**src/rtl/pipe_ctrl_pkg.sv**
```systemverilog
// rtl/pipe_ctrl_pkg.sv - shared helpers for the pipeline valid/ready controller
package pipe_ctrl_pkg;

   function automatic int popcount(input logic [31:0] x);
      int n;
      n = 0;
      for (int i = 0; i < 32; i++) begin
         n += int'(x[i]);
      end
      return n;
   endfunction

endpackage

```
**src/rtl/pipe_ctrl_stage.sv**
```systemverilog
// rtl/pipe_ctrl_stage.sv - one pipeline stage: valid bit, advance term, load enable
module pipe_ctrl_stage #(
   parameter int BUBBLE_COLLAPSE = 1
) (
   input  logic clk,
   input  logic rst_n,
   input  logic up_valid,
   input  logic adv_dn,
   input  logic pipe_adv,
   input  logic flush,
   output logic v,
   output logic adv,
   output logic en
);

   localparam logic BC = (BUBBLE_COLLAPSE != 0);

   logic v_d, v_q;

   // An empty stage can always take the upstream item, even if downstream is stalled.
   assign adv = (BC & (~v_q | adv_dn)) | (~BC & pipe_adv);
   assign en  = adv & ~flush & rst_n;
   assign v   = v_q;

   always_comb begin
      v_d = v_q;
      if (flush) begin
         v_d = 1'b0;
      end else if (en) begin
         v_d = up_valid;
      end
   end

   always_ff @(posedge clk or negedge rst_n) begin
      if (!rst_n) begin
         v_q <= 1'b0;
      end else begin
         v_q <= v_d;
      end
   end

endmodule

```
**src/rtl/pipe_ctrl.sv**
```systemverilog
// rtl/pipe_ctrl.sv - valid/ready controller for a chain of enable-gated pipeline registers
module pipe_ctrl
   import pipe_ctrl_pkg::*;
#(
   parameter int DEPTH           = 4,
   parameter int BUBBLE_COLLAPSE = 1,
   parameter int CNT_W           = $clog2(DEPTH + 1)
) (
   input  logic             clk,
   input  logic             rst_n,
   input  logic             in_valid,
   output logic             in_ready,
   output logic             out_valid,
   input  logic             out_ready,
   input  logic             flush,
   output logic [DEPTH-1:0] stage_en,
   output logic [DEPTH-1:0] stage_valid,
   output logic [CNT_W-1:0] occupancy,
   output logic             busy
);

   logic [DEPTH:0]   adv;
   logic [DEPTH-1:0] v;
   logic [DEPTH-1:0] en;
   logic             pipe_adv;
   logic             in_fire;
   logic             out_fire;
   logic [CNT_W-1:0] occ_d, occ_q;

   assign adv[DEPTH] = out_ready;
   // Whole-pipe advance used when bubbles are not collapsed.
   assign pipe_adv   = ~v[DEPTH-1] | out_ready;

   for (genvar i = 0; i < DEPTH; i++) begin : g_stage
      logic up_v;
      if (i == 0) begin : g_first
         assign up_v = in_valid;
      end else begin : g_rest
         assign up_v = v[i-1];
      end

      pipe_ctrl_stage #(
         .BUBBLE_COLLAPSE(BUBBLE_COLLAPSE)
      ) u_stage (
         .clk      (clk),
         .rst_n    (rst_n),
         .up_valid (up_v),
         .adv_dn   (adv[i+1]),
         .pipe_adv (pipe_adv),
         .flush    (flush),
         .v        (v[i]),
         .adv      (adv[i]),
         .en       (en[i])
      );
   end

   assign in_ready  = adv[0] & ~flush & rst_n;
   assign out_valid = v[DEPTH-1] & ~flush;
   assign in_fire   = in_valid & in_ready;
   assign out_fire  = out_valid & out_ready;

   always_comb begin
      occ_d = occ_q;
      if (flush) begin
         occ_d = '0;
      end else begin
         occ_d = occ_q + CNT_W'(in_fire) - CNT_W'(out_fire);
      end
   end

   always_ff @(posedge clk or negedge rst_n) begin
      if (!rst_n) begin
         occ_q <= '0;
      end else begin
         occ_q <= occ_d;
      end
   end

   assign stage_en    = en;
   assign stage_valid = v;
   assign occupancy   = occ_q;
   assign busy        = |occ_q;

   a_occ_popcount: assert property (@(posedge clk) disable iff (!rst_n)
      int'(occ_q) == popcount(32'(v)));

endmodule

```
**config.mk**
```make
export PLATFORM = ihp-sg13g2
export DESIGN_NAME = pipe_ctrl
export DESIGN_NICKNAME = d
export VERILOG_FILES = /design/src/rtl/pipe_ctrl_pkg.sv /design/src/rtl/pipe_ctrl_stage.sv /design/src/rtl/pipe_ctrl.sv
export SDC_FILE = /design/constraint.sdc
export NUM_CORES = 1
export LEC_CHECK = 0
export BUFFER_PORTS_ARGS = -buffer_cell sg13g2_buf_2
export CORE_AREA = 18 18 81 84
export DETAILED_ROUTE_END_ITERATION = 10
export DIE_AREA = 0 0 99 102
export HOLD_SLACK_MARGIN = 0.1
export MAX_ROUTING_LAYER = Metal4
export SKIP_LAST_GASP = 1
export SYNTH_ARGS = -nofsm -noshare
export SYNTH_HDL_FRONTEND = slang
export SYNTH_SLANG_ARGS = --single-unit
```
**constraint.sdc**
```tcl
create_clock -name clk -period 1 [get_ports clk]
set_clock_uncertainty 0.05 [all_clocks]
set_input_delay 0.15 -clock clk [delete_from_list [all_inputs] [get_ports clk]]
set_output_delay 0.15 -clock clk [all_outputs]
set_load 0.1 [all_outputs]
```
# Word level (Yosys, flattened, before mapping)
# Cells that the tools add are included.
# W data, S select, Z words.
dict set report word_totals {
  regBits 7
  output_inout_bits 14
}
dict set report classes {
  n_addsub 2
  n_mux 9
  bitwise 20
  reduce_logical 5
}
# operator n
set op_table {}
lappend op_table {{$and A1 B1 Y1} 11}
lappend op_table {{$mux W1} 8}
lappend op_table {{$reduce_bool A2 Y1} 4}
lappend op_table {{$not A1 Y1} 5}
lappend op_table {{$or A1 B1 Y1} 4}
lappend op_table {{$add A3 B1 Y3} 1}
lappend op_table {{$mux W3} 1}
lappend op_table {{$reduce_or A3 Y1} 1}
lappend op_table {{$sub A3 B1 Y3} 1}

# Longest topological paths before layout
# Gate-level depths: netlist of the first run.
dict set report logic_depth {
  depth_word 11
  depth_mapped 5
  ltp_nobuf 4
}

# Hierarchy
# Synthesis of the first run repeated with hierarchy kept, for this count alone.
dict set report unflattened {
  cells_unflattened 68
  area_unflattened_um2 978.0
}
# module instances cells_per_inst area_per_inst_um2
set by_module_without_submodules {}
lappend by_module_without_submodules {pipe_ctrl_stage 4 8 125.2}
lappend by_module_without_submodules {pipe_ctrl 1 36 477.2}

# Worst setup path before layout of the first run
# OpenSTA, ideal clock, no wires.
dict set report synth_timing {
  path_kind {register to output}
  from {reg g_stage[3].u_stage.v_q}
  to {out stage_en[0]}
  t_arrival_ps 1501
  t_required_ps 800
  slack_ps -701
  path_stages_with_launch 5
  n_path_buf 1
  path_cell_list {dfrbpq_1 > nor2b_2 > and3_1 > nor2_1 > buf_1}
}
dict set report synth_between {
  elab_chain_cells 7
}
# element line
set synth_lines {}
lappend synth_lines {{start, declared} pipe_ctrl_stage.sv:18} ;# logic v_d, v_q;
lappend synth_lines {{start signal, assigned} pipe_ctrl_stage.sv:38} ;# v_q <= v_d;
lappend synth_lines {{$not A1 Y1} pipe_ctrl_stage.sv:21} ;# assign adv = (BC & (~v_q | adv_dn)) | (~BC & pipe_adv);
lappend synth_lines {{$or A1 B1 Y1 (4 in a row)} pipe_ctrl_stage.sv:21}
lappend synth_lines {{$and A1 B1 Y1 (2 in a row)} --}
lappend synth_lines {{end, declared} pipe_ctrl.sv:16} ;# output logic [DEPTH-1:0] stage_en,
# Every way passes these cells.

# Worst setup path in the final report of the first run
dict set report layout_timing {
  from {reg g_stage[3].u_stage.v_q}
  to {out stage_en[2]}
}
dict set report layout_between {
  elab_chain_cells 5
}
# element line
set layout_lines {}
lappend layout_lines {{$not A1 Y1} pipe_ctrl_stage.sv:21}
lappend layout_lines {{$or A1 B1 Y1 (2 in a row)} pipe_ctrl_stage.sv:21}
lappend layout_lines {{$and A1 B1 Y1 (2 in a row)} pipe_ctrl_stage.sv:22} ;# assign en = adv & ~flush & rst_n;
# Every way passes these cells.

==> flow_summary_export.csv, run 1 <==
group,metric,value,unit
run_status,status,"finished with violations",
run_status,violations,"setup timing",
pwr,clkPwrFrac,19.4,%
floorplan,start_util,22.71,%
place,dp_slack,18.97,ps
synthesis,avgSynthCellArea,13.01,um2
sta,finalHoldViolCount,0,
place,place_area,1294,um2
cts,clk_pin_slew_worst_paths,60,ps
critical_path,cp_num_buf_inv,2,
detailed_routing,via_per_inst,6.010,
floorplan,boundaryPins,19,
place,post-dp-hpwl,1825,um
detailed_routing,wl_per_cell,23.46,um
sta,setup_ws,-53.73,ps
global_route,grt_pass1_wl,3549,um
global_route,gr-usage-all-layers,4.536,%
detailed_routing,vias,619,
sta,rsz0062_at_grt,"yes",
critical_path,rrSetupSlack,-30,ps
worst_hold_path,hp-class,"primary input to register",
floorplan,n_tap_cell,0,
floorplan,die_w,99,um
worst_hold_path,whs_path_depth,2,
sta,drv_fanout,0,
floorplan,core_area,4010,um2
pwr,p_sw,220.0,uW
critical_path,critPathArrivalTime,850,ps
detailed_routing,first_iter_violations,55,
cells_and_area,areaGrowthSynthToFinish,55.78,%
cts,clockRootBuffer,"buf_2",
cts,clkLatencyLatePin,160,ps
pwr,combinationalPowerShare,27.2,%
critical_path,critPathMaxStageDelay,200,ps
cts,clock_path_buffers,2,
synthesis,netlist_instances,70,
critical_path,reg2reg_from,"g_stage[2].u_stage.v$_DFFE_PN0P_",
pwr,powerDensity,524.0,nW/um2
critical_path,criticalPathCategory,"register to primary output",
place,io_buffers,18,
global_route,grt_max_degree,9,
critical_path,cp_max_fo,4,
pwr,p_seq_share,53.4,%
cts,htreeDepth,1,
pwr,p_leak,0.1714,uW
place,gp_congestion,0.5569,
critical_path,cp-end-kind,"primary output",
global_route,grt_pass1_vias,573,
global_route,antenna_found_initial,0,
worst_hold_path,min_to,"g_stage[3].u_stage.v$_DFFE_PN0P_",
cells_and_area,diodes,0,
pwr,ir_worst_vdd,3.409,mV
sta,fin_crit,1054,ps
run,cap_violations,0,
detailed_routing,antenna_left,0,
synthesis,synth.cell_area,910.8,um2
floorplan,die_h,102,um
cts,clock-sinks,7,
cells_and_area,final_area,1419,um2
floorplan,row_count,17,
critical_path,cp-start-kind,"register",
global_route,grt_overflow,0,
sta,finalCritPeriodShare,105.4,%
floorplan,dieArea,10100,um2
detailed_routing,drc,0,
cts,numCtsBuffers,3,
cts,cts_tree,"built",
critical_path,r2r_cells,6,
sta,fmax,949.0,MHz
critical_path,cp_top_family,"buffers and inverters",
cells_and_area,layout.nets,109,
sta,drv_slew,0,
sta,worstMarginPinSlew,216.8,ps
pwr,swShare,29.59,%
sta,finalSetupViolCount,7,
synthesis,synth-seq-area-share,37.65,%
worst_hold_path,min_from,"flush",
synthesis,synth-seq-cells,7,
sta,slew-limit-headroom,91.36,%
critical_path,crit_chain,"nor2b_2 > buf_2 > a21oi_1 > buf_16",
synthesis,synth_nets,75,
detailed_routing,drtPass1Iterations,4,
critical_path,critPathRequiredTime,800,ps
critical_path,cp_num_cells,4,
critical_path,reg2reg_to,"occupancy[1]$_DFF_PN0_",
pwr,p_int,523.4,uW
synthesis,synth_cell_type_count,20,
critical_path,crit_path_top_delay_cell,"dfrbpq_2",
cells_and_area,final_layout_size_suffix_gt1_share,34.95,%
synthesis,ys_warn_count,1,
detailed_routing,wl,2416,um
-- worst max-delay path by stage --
stage / start / to / slack (ps)
after floorplan: g_stage[3].u_stage.v$_DFFE_PN0P_ / stage_en[0] / -160
after global placement: g_stage[3].u_stage.v$_DFFE_PN0P_ / occupancy[2]$_DFF_PN0_ / 50
after detailed placement: g_stage[3].u_stage.v$_DFFE_PN0P_ / occupancy[2]$_DFF_PN0_ / 20
after CTS: g_stage[3].u_stage.v$_DFFE_PN0P_ / stage_en[1] / -60
after global routing: g_stage[3].u_stage.v$_DFFE_PN0P_ / in_ready / -100
final: g_stage[3].u_stage.v$_DFFE_PN0P_ / stage_en[2] / -50
-- through the flow --
| step | hold WS, ps | instances | total power (uW) | TNS [ps] | utilization [%] |
|---|---|---|---|---|---|
| after CTS | 114.0 | 99 | 747.3 | -273.3 | 34.39 |
| after detailed placement | 278.9 | 91 | 603.2 | 0 | 32.26 |
| after global placement | 268.2 | 91 | 600.6 | 0 | 32.26 |
| after global routing | 120.1 | 103 | 770.0 | -678.7 | 35.38 |
| final | 116.5 | 103 | 743.5 | -264.2 | 35.38 |
| after floorplan | 197.0 | 70 | 528.3 | -340.4 | - |
-- routing by layer --
| layer | wire length (um) | GRT usage [%] | vias up | share of wire, % |
|---|---|---|---|---|
| Metal1 | - | - | 306 | - |
| Metal2 | 1328 | 9.356 | 285 | 55 |
| Metal3 | 937 | 4.311 | 28 | 39 |
| Metal4 | 150 | 0 | 0 | 6.2 |
| Metal5 | 0 | - | - | 0 |
-- sequential cells by signal (all words and copies together), names as in the netlist --
signal             cells
occupancy              3
g_stage.u_stage.v      4
-- cell usage after synthesis --
cell type | instances | area (um2)
and3_1 | 2 | 25.40
xnor2_1 | 1 | 14.52
and4_1 | 1 | 14.52
nand2_1 | 6 | 43.55
dfrbpq_1 | 7 | 342.9
nor2b_1 | 2 | 18.14
buf_1 | 9 | 65.32
nand4_1 | 4 | 43.55
nand3b_1 | 2 | 25.40
and2_1 | 3 | 27.22
nor2_1 | 9 | 65.32
inv_1 | 1 | 5.443
a22oi_1 | 2 | 21.70
nand3_1 | 3 | 27.22
nand2b_1 | 6 | 54.43
or3_1 | 1 | 12.70
a21oi_1 | 5 | 45.36
nor3_1 | 1 | 9.072
nor2b_2 | 1 | 12.70
o21ai_1 | 4 | 36.29
-- layout by cell type (no fill, tap or decap), drive strengths merged --
cell / n
nand2b: 6
and2: 3
a21oi: 5
o21ai: 4
and4: 1
and3: 2
nor2: 9
nor3: 1
nand3: 3
nor2b: 3
xnor2: 1
buf: 41
dfrbpq: 7
inv: 2
nand2: 6
or3: 1
nand4: 4
nand3b: 2
a22oi: 2
-- power by group through the flow --
stage | clock [uW] | combinational, uW | sequential, uW
detailed placement | 0 | 200 | 404
finish | 144 | 202 | 397
floorplan | 0 | 109 | 419
global route | 163 | 210 | 397
CTS | 148 | 202 | 397
global placement | 0 | 197 | 403
-- cell type report --
cell class,count,area [um2]
Timing Repair Buffer,38,508.0
Multi-Input combinational cell,53,520.7
Clock buffer,3,27.22
Sequential cell,7,352.0
Clock inverter,1,5.443
Inverter,1,5.443
Fill cell,276,2591
-- logic make-up (layout without fill, tap and decap cells) --
kind of cell / Yosys count / count (layout) / synth area share [%]
and+or+nand+nor: 41 / 41 / 41.64
DFF: 7 / 7 / 37.65
buffers and inverters: 10 / 43 / 7.770
xor gates and xnor gates: 1 / 1 / 1.594
AOI/OAI and AO/OA: 11 / 11 / 11.35
-- repair_timing --
action	CTS	global route
setup buffers	4	5
hold buffers	0	0
resized for setup	5	5
endpoints found under the setup margin	6	11
endpoints found under the hold margin	0	0
pin swaps	2	6
Power figures use the tool's default switching activity.
==> inputs of run 2 (changes only) <==
MAX_ROUTING_LAYER = default   (was Metal4)
==> run 2 against run 1 <==
The flow still finishes with violations (setup timing). Largest power group unchanged. Total power increased by 0.14%. Cell count unchanged. Largest cell class unchanged. First-iteration DRC count decreased by 1.8%. Combinational power about the same. Via count decreased by 2.1%. Core utilization unchanged. Flip-flop and latch count unchanged. Setup slack about the same. Global-route usage decreased by 1.3 points. Maximum frequency about the same.
==> flow_summary_export.csv, run 2 (same netlist as run 1, synthesis figures left out) <==
group,metric,value,unit
place,gp_congestion,0.4521,
global_route,busiest_layer,"Metal2",
cells_and_area,diodes,0,
critical_path,reg2reg_from,"g_stage[2].u_stage.v$_DFFE_PN0P_",
worst_hold_path,min_from,"flush",
critical_path,critPathArrivalTime,850,ps
global_route,use_metal2,9.403,%
floorplan,dieArea,10100,um2
critical_path,critPathMaxStageDelay,200,ps
cts,clock-sinks,7,
run_status,violations,"setup timing",
cts,numCtsBuffers,3,
detailed_routing,vias,606,
run_status,status,"finished with violations",
sta,finalHoldViolCount,0,
sta,fmax,948.7,MHz
critical_path,crit_path_top_delay_cell,"dfrbpq_2",
critical_path,cp-start-kind,"register",
sta,finalSetupViolCount,7,
cells_and_area,final_util,35.38,%
detailed_routing,wl_per_cell,23.49,um
cts,clock_path_buffers,2,
place,post-dp-hpwl,1825,um
sta,drv_slew,0,
place,io_buffers,18,
global_route,gr-usage-all-layers,3.275,%
floorplan,start_util,22.71,%
detailed_routing,antenna_left,0,
sta,slew-limit-headroom,91.36,%
worst_hold_path,hp-class,"primary input to register",
run,cap_violations,0,
cts,cts_tree,"built",
cts,htreeDepth,1,
floorplan,die_w,99,um
global_route,grt_pass1_wl,3542,um
global_route,globalRoutemetal3Util,4.236,%
sta,setup_ws,-54.08,ps
floorplan,die_h,102,um
cells_and_area,final_area,1419,um2
pwr,p_leak,0.1714,uW
floorplan,boundaryPins,19,
detailed_routing,wl_metal3,925,um
detailed_routing,drc,0,
place,place_area,1294,um2
sta,worstMarginPinSlew,216.7,ps
cells_and_area,areaGrowthSynthToFinish,55.78,%
detailed_routing,wl_metal4,162,um
detailed_routing,via_per_inst,5.883,
floorplan,row_count,17,
detailed_routing,first_iter_violations,54,
cells_and_area,final_layout_size_suffix_gt1_share,34.95,%
global_route,grt_overflow,0,
global_route,gr-usage-metal4,0,%
sta,finalCritPeriodShare,105.4,%
sta,drv_fanout,0,
cts,clockRootBuffer,"buf_2",
sta,fin_crit,1054,ps
detailed_routing,wl,2419,um
critical_path,cp-startpoint,"g_stage[3].u_stage.v$_DFFE_PN0P_",
sta,holdWs,120.1,ps
cts,clkLatencyLatePin,160,ps
floorplan,core_area,4010,um2
pwr,p_total,744.6,uW
cts,ctsHoldBuffers,0,
cells_and_area,final_common_cell,"buf_1",
critical_path,cp_max_fo,4,
detailed_routing,metal2Wirelength,1330,um
pwr,ir_worst_vdd,3.408,mV
sta,rsz0062_at_grt,"yes",
cells_and_area,largest_reg_flops,4,
cells_and_area,final_cell_mix,"18 x buf_1, 17 x buf_2, 7 x nor2_1",
global_route,grt_pass1_vias,566,
critical_path,criticalPathCategory,"register to primary output",
cells_and_area,layout.nets,109,
cts,clk_pin_slew_worst_paths,60,ps
global_route,antenna_found_initial,0,
detailed_routing,drtPass1Iterations,4,
critical_path,critPathRequiredTime,800,ps
global_route,grt_max_degree,9,
critical_path,cp-end-kind,"primary output",
floorplan,n_tap_cell,0,
pwr,powerDensity,524.8,nW/um2
critical_path,crit_chain,"nor2b_2 > buf_2 > a21oi_1 > buf_16",
==> run 2: cell counts in the layout (fill, tap and decap cells not counted) <==
No cell type changed its count.
==> run 2: per-stage QoR <==
step | cells | setup WS, ps | TNS, ps
floorplan | 70 | -156.7 | -340.4
global placement | 91 | 50.80 | 0
detailed placement | 91 | 18.97 | 0
CTS | 99 | -58.42 | -273.3
global route | 103 | -103.9 | -669.9
finish | 103 | -54.08 | -247.4
==> run 2: area by class of cell <==
| cell class | instances | area, um2 |
|---|---|---|
| clock buffer | 3 | 27.22 |
| clock inverter | 1 | 5.443 |
| fill | 276 | 2591 |
| inverter | 1 | 5.443 |
| multi-input combinational | 53 | 520.7 |
| sequential | 7 | 352.0 |
| timing repair buffer | 38 | 508.0 |
==> run 2: final timing paths <==
| kind | cells past startpoint | endpoint | slack (ps) |
|---|---|---|---|
| setup / recovery | 4 | stage_en[2] | -50 |
| hold / removal | 2 | g_stage[3].u_stage.v$_DFFE_PN0P_ | 120 |
| setup reg to reg | 6 | occupancy[1]$_DFF_PN0_ | -20 |
| hold reg to reg | 2 | g_stage[1].u_stage.v$_DFFE_PN0P_ | 300 |
| max in group asynchronous | 2 | occupancy[2]$_DFF_PN0_ | 530 |
| min in group asynchronous | 1 | g_stage[1].u_stage.v$_DFFE_PN0P_ | 140 |
==> run 2: where the power goes <==
group | switching [uW] | internal, uW
registers | 6.72 | 390
clock network | 82.4 | 62.7
logic | 132 | 70.1
total | 221 | 523
==> run 2: metal layers <==
| layer | share of wire (%) | up-vias |
|---|---|---|
| Metal2 | 55 | 271 |
| Metal3 | 38 | 30 |
| Metal4 | 6.7 | 0 |
| Metal1 | - | 305 |
| Metal5 | 0 | - |
==> run 2: timing repair <==
| action | CTS | global route |
|---|---|---|
| setup buffers | 4 | 5 |
| resized for setup | 5 | 5 |
| setup endpoints to repair | 6 | 11 |
| pin swaps | 2 | 6 |
==> run 2: worst max-delay path: cells and delay by family (launching register included) <==
family,cells,cell delay (ps)
flip-flops,1,200
AO/OA/AOI/OAI,1,120
buffers and inverters,2,240
AND/OR/NAND/NOR,1,130
==> inputs of run 3 (changes only) <==
clock period = 1.35 ns   (was 1 ns; I/O delays follow)
==> run 3 against run 2 <==
The run now ends clean. Total power down 29%. Highest routed layer unchanged. Hold slack better by 30 ps. Flip-flop and latch count stayed put. Global-route usage fell by 0.29 points. Count of clock-buffer cells in the layout unchanged. Core utilization shrank 5.5 points. Via count fell by 15%. Critical path depth down 1. Clock power shrank 33%. Sequential power shrank 26%. Sequential share of layout area up 3.8 points. Cell count shrank 17%.
==> flow_summary_export.csv, run 3 (same netlist as run 1, synthesis figures left out) <==
group,metric,value,unit
global_route,grt_pass1_vias,493,
detailed_routing,wl_metal4,78,um
detailed_routing,metal2Wirelength,1018,um
cts,cts_resized,0,
global_route,grt_max_degree,9,
floorplan,dieArea,10100,um2
pwr,powerDensity,438.6,nW/um2
global_route,grt_pass1_wl,3247,um
sta,slew-limit-headroom,89.28,%
sta,finalSetupViolCount,0,
sta,fin_crit,1195,ps
detailed_routing,wl_per_cell,22.72,um
critical_path,critPathRequiredTime,1100,ps
cells_and_area,final_common_cell,"buf_2",
worst_hold_path,hp-class,"primary input to register",
sta,finalCritPeriodShare,88.49,%
critical_path,critPathArrivalTime,940,ps
cells_and_area,final_util,29.86,%
detailed_routing,vias,514,
detailed_routing,drtPass1Iterations,4,
cts,cts_tree,"built",
global_route,antenna_found_initial,0,
sta,fmax,837.1,MHz
pwr,ir_worst_vdd,2.676,mV
sta,worstMarginPinSlew,268.8,ps
cells_and_area,largest_reg_flops,4,
floorplan,die_h,102,um
cts,postCtsSetupBuffers,0,
critical_path,criticalPathCategory,"register to primary output",
detailed_routing,first_iter_violations,44,
cts,clkLatencyLatePin,150,ps
cts,htreeDepth,1,
cells_and_area,areaGrowthSynthToFinish,31.47,%
run_status,status,"completed",
detailed_routing,wl,1931,um
cts,clockRootBuffer,"buf_2",
detailed_routing,wl_metal3,835,um
global_route,gr-usage-all-layers,2.983,%
place,io_buffers,18,
detailed_routing,drc,0,
sta,drv_slew,0,
floorplan,start_util,22.71,%
cts,clk_pin_slew_worst_paths,50,ps
critical_path,cp-start-kind,"register",
cells_and_area,final_cell_mix,"16 x buf_2, 8 x nor2_1, 7 x dfrbpq_1",
cts,ctsHoldBuffers,0,
sta,finalHoldViolCount,0,
sta,rsz0062_at_grt,"no",
sta,fin_setup_tns,0,ps
global_route,grt_overflow,0,
floorplan,core_area,4010,um2
pwr,p_leak,0.1804,uW
cts,numCtsBuffers,3,
floorplan,row_count,17,
place,post-dp-hpwl,1640,um
detailed_routing,via_per_inst,6.047,
floorplan,n_tap_cell,0,
run,cap_violations,0,
detailed_routing,antenna_left,0,
cells_and_area,diodes,0,
cells_and_area,fillers,287,
cts,clock_path_buffers,2,
floorplan,boundaryPins,19,
floorplan,die_w,99,um
critical_path,cp-end-kind,"primary output",
place,gp_congestion,0.4719,
sta,drv_fanout,0,
cts,clock-sinks,7,
critical_path,cp_max_fo,7,
cells_and_area,layout.nets,91,
cells_and_area,final_layout_size_suffix_gt1_share,27.06,%
-- run 3: changes by cell type in the layout (fill, tap and decap cells not counted), moves of 2 or more --
cell	before	now
buf_1	18	2
dfrbpq_1	2	7
dfrbpq_2	5	0
and2_1	1	3
and2_2	2	0
buf_16	5	3
-- run 3: report_power, final --
group	switching (uW)	total, uW	internal [uW]
clock	50.4	96.7	46.1
sequential	5.30	294	288
combinational	91.9	135	42.9
-- run 3: metrics by stage --
step	cells	instance area, um2	power (uW)	worst slack (ps)	hold slack, ps
after CTS	85	1198	528.8	147.3	146.4
after floorplan	70	916.3	387.0	31.03	239.1
after global routing	85	1198	543.9	56.02	142.7
final	85	1198	525.2	155.5	149.9
after global placement	81	1165	432.2	237.5	279.2
after detailed placement	81	1165	433.5	200.9	268.0
-- run 3: worst paths after layout --
| check | startpoint | depth (start not counted) | endpoint | slack (ps) |
|---|---|---|---|---|
| worst min-delay path | flush | 2 | g_stage[2].u_stage.v$_DFFE_PN0P_ | 150 |
| worst min register to register | g_stage[0].u_stage.v$_DFFE_PN0P_ | 2 | g_stage[1].u_stage.v$_DFFE_PN0P_ | 290 |
| max in group asynchronous | rst_n | 2 | g_stage[3].u_stage.v$_DFFE_PN0P_ | 780 |
| min in group asynchronous | rst_n | 1 | occupancy[0]$_DFF_PN0_ | 220 |
| worst max register to register | g_stage[3].u_stage.v$_DFFE_PN0P_ | 4 | occupancy[1]$_DFF_PN0_ | 200 |
| worst max-delay path | g_stage[3].u_stage.v$_DFFE_PN0P_ | 3 | stage_en[1] | 160 |
-- run 3: layer usage --
metal | part of all wire, % | track usage [%] | vias to the layer above
Metal1 | - | - | 271
Metal2 | 53 | 7.757 | 225
Metal3 | 43 | 4.496 | 18
Metal4 | 4.0 | 0 | 0
Metal5 | 0 | 0 | -
-- run 3: worst max-delay path: stages, from the launching register on --
cell and delay, ps:
dfrbpq_1 240, nor2b_2 190, a21oi_1 210, buf_16 150
-- run 3: area by class of cell --
type	instances	area, um2	share of cell area, %
Clock inverter	1	5.443	0.4545
Inverter	1	5.443	0.4545
Clock buffer	3	27.22	2.273
Sequential cell	7	342.9	28.64
Timing Repair Buffer	20	315.7	26.36
Multi-Input combinational cell	53	500.8	41.82
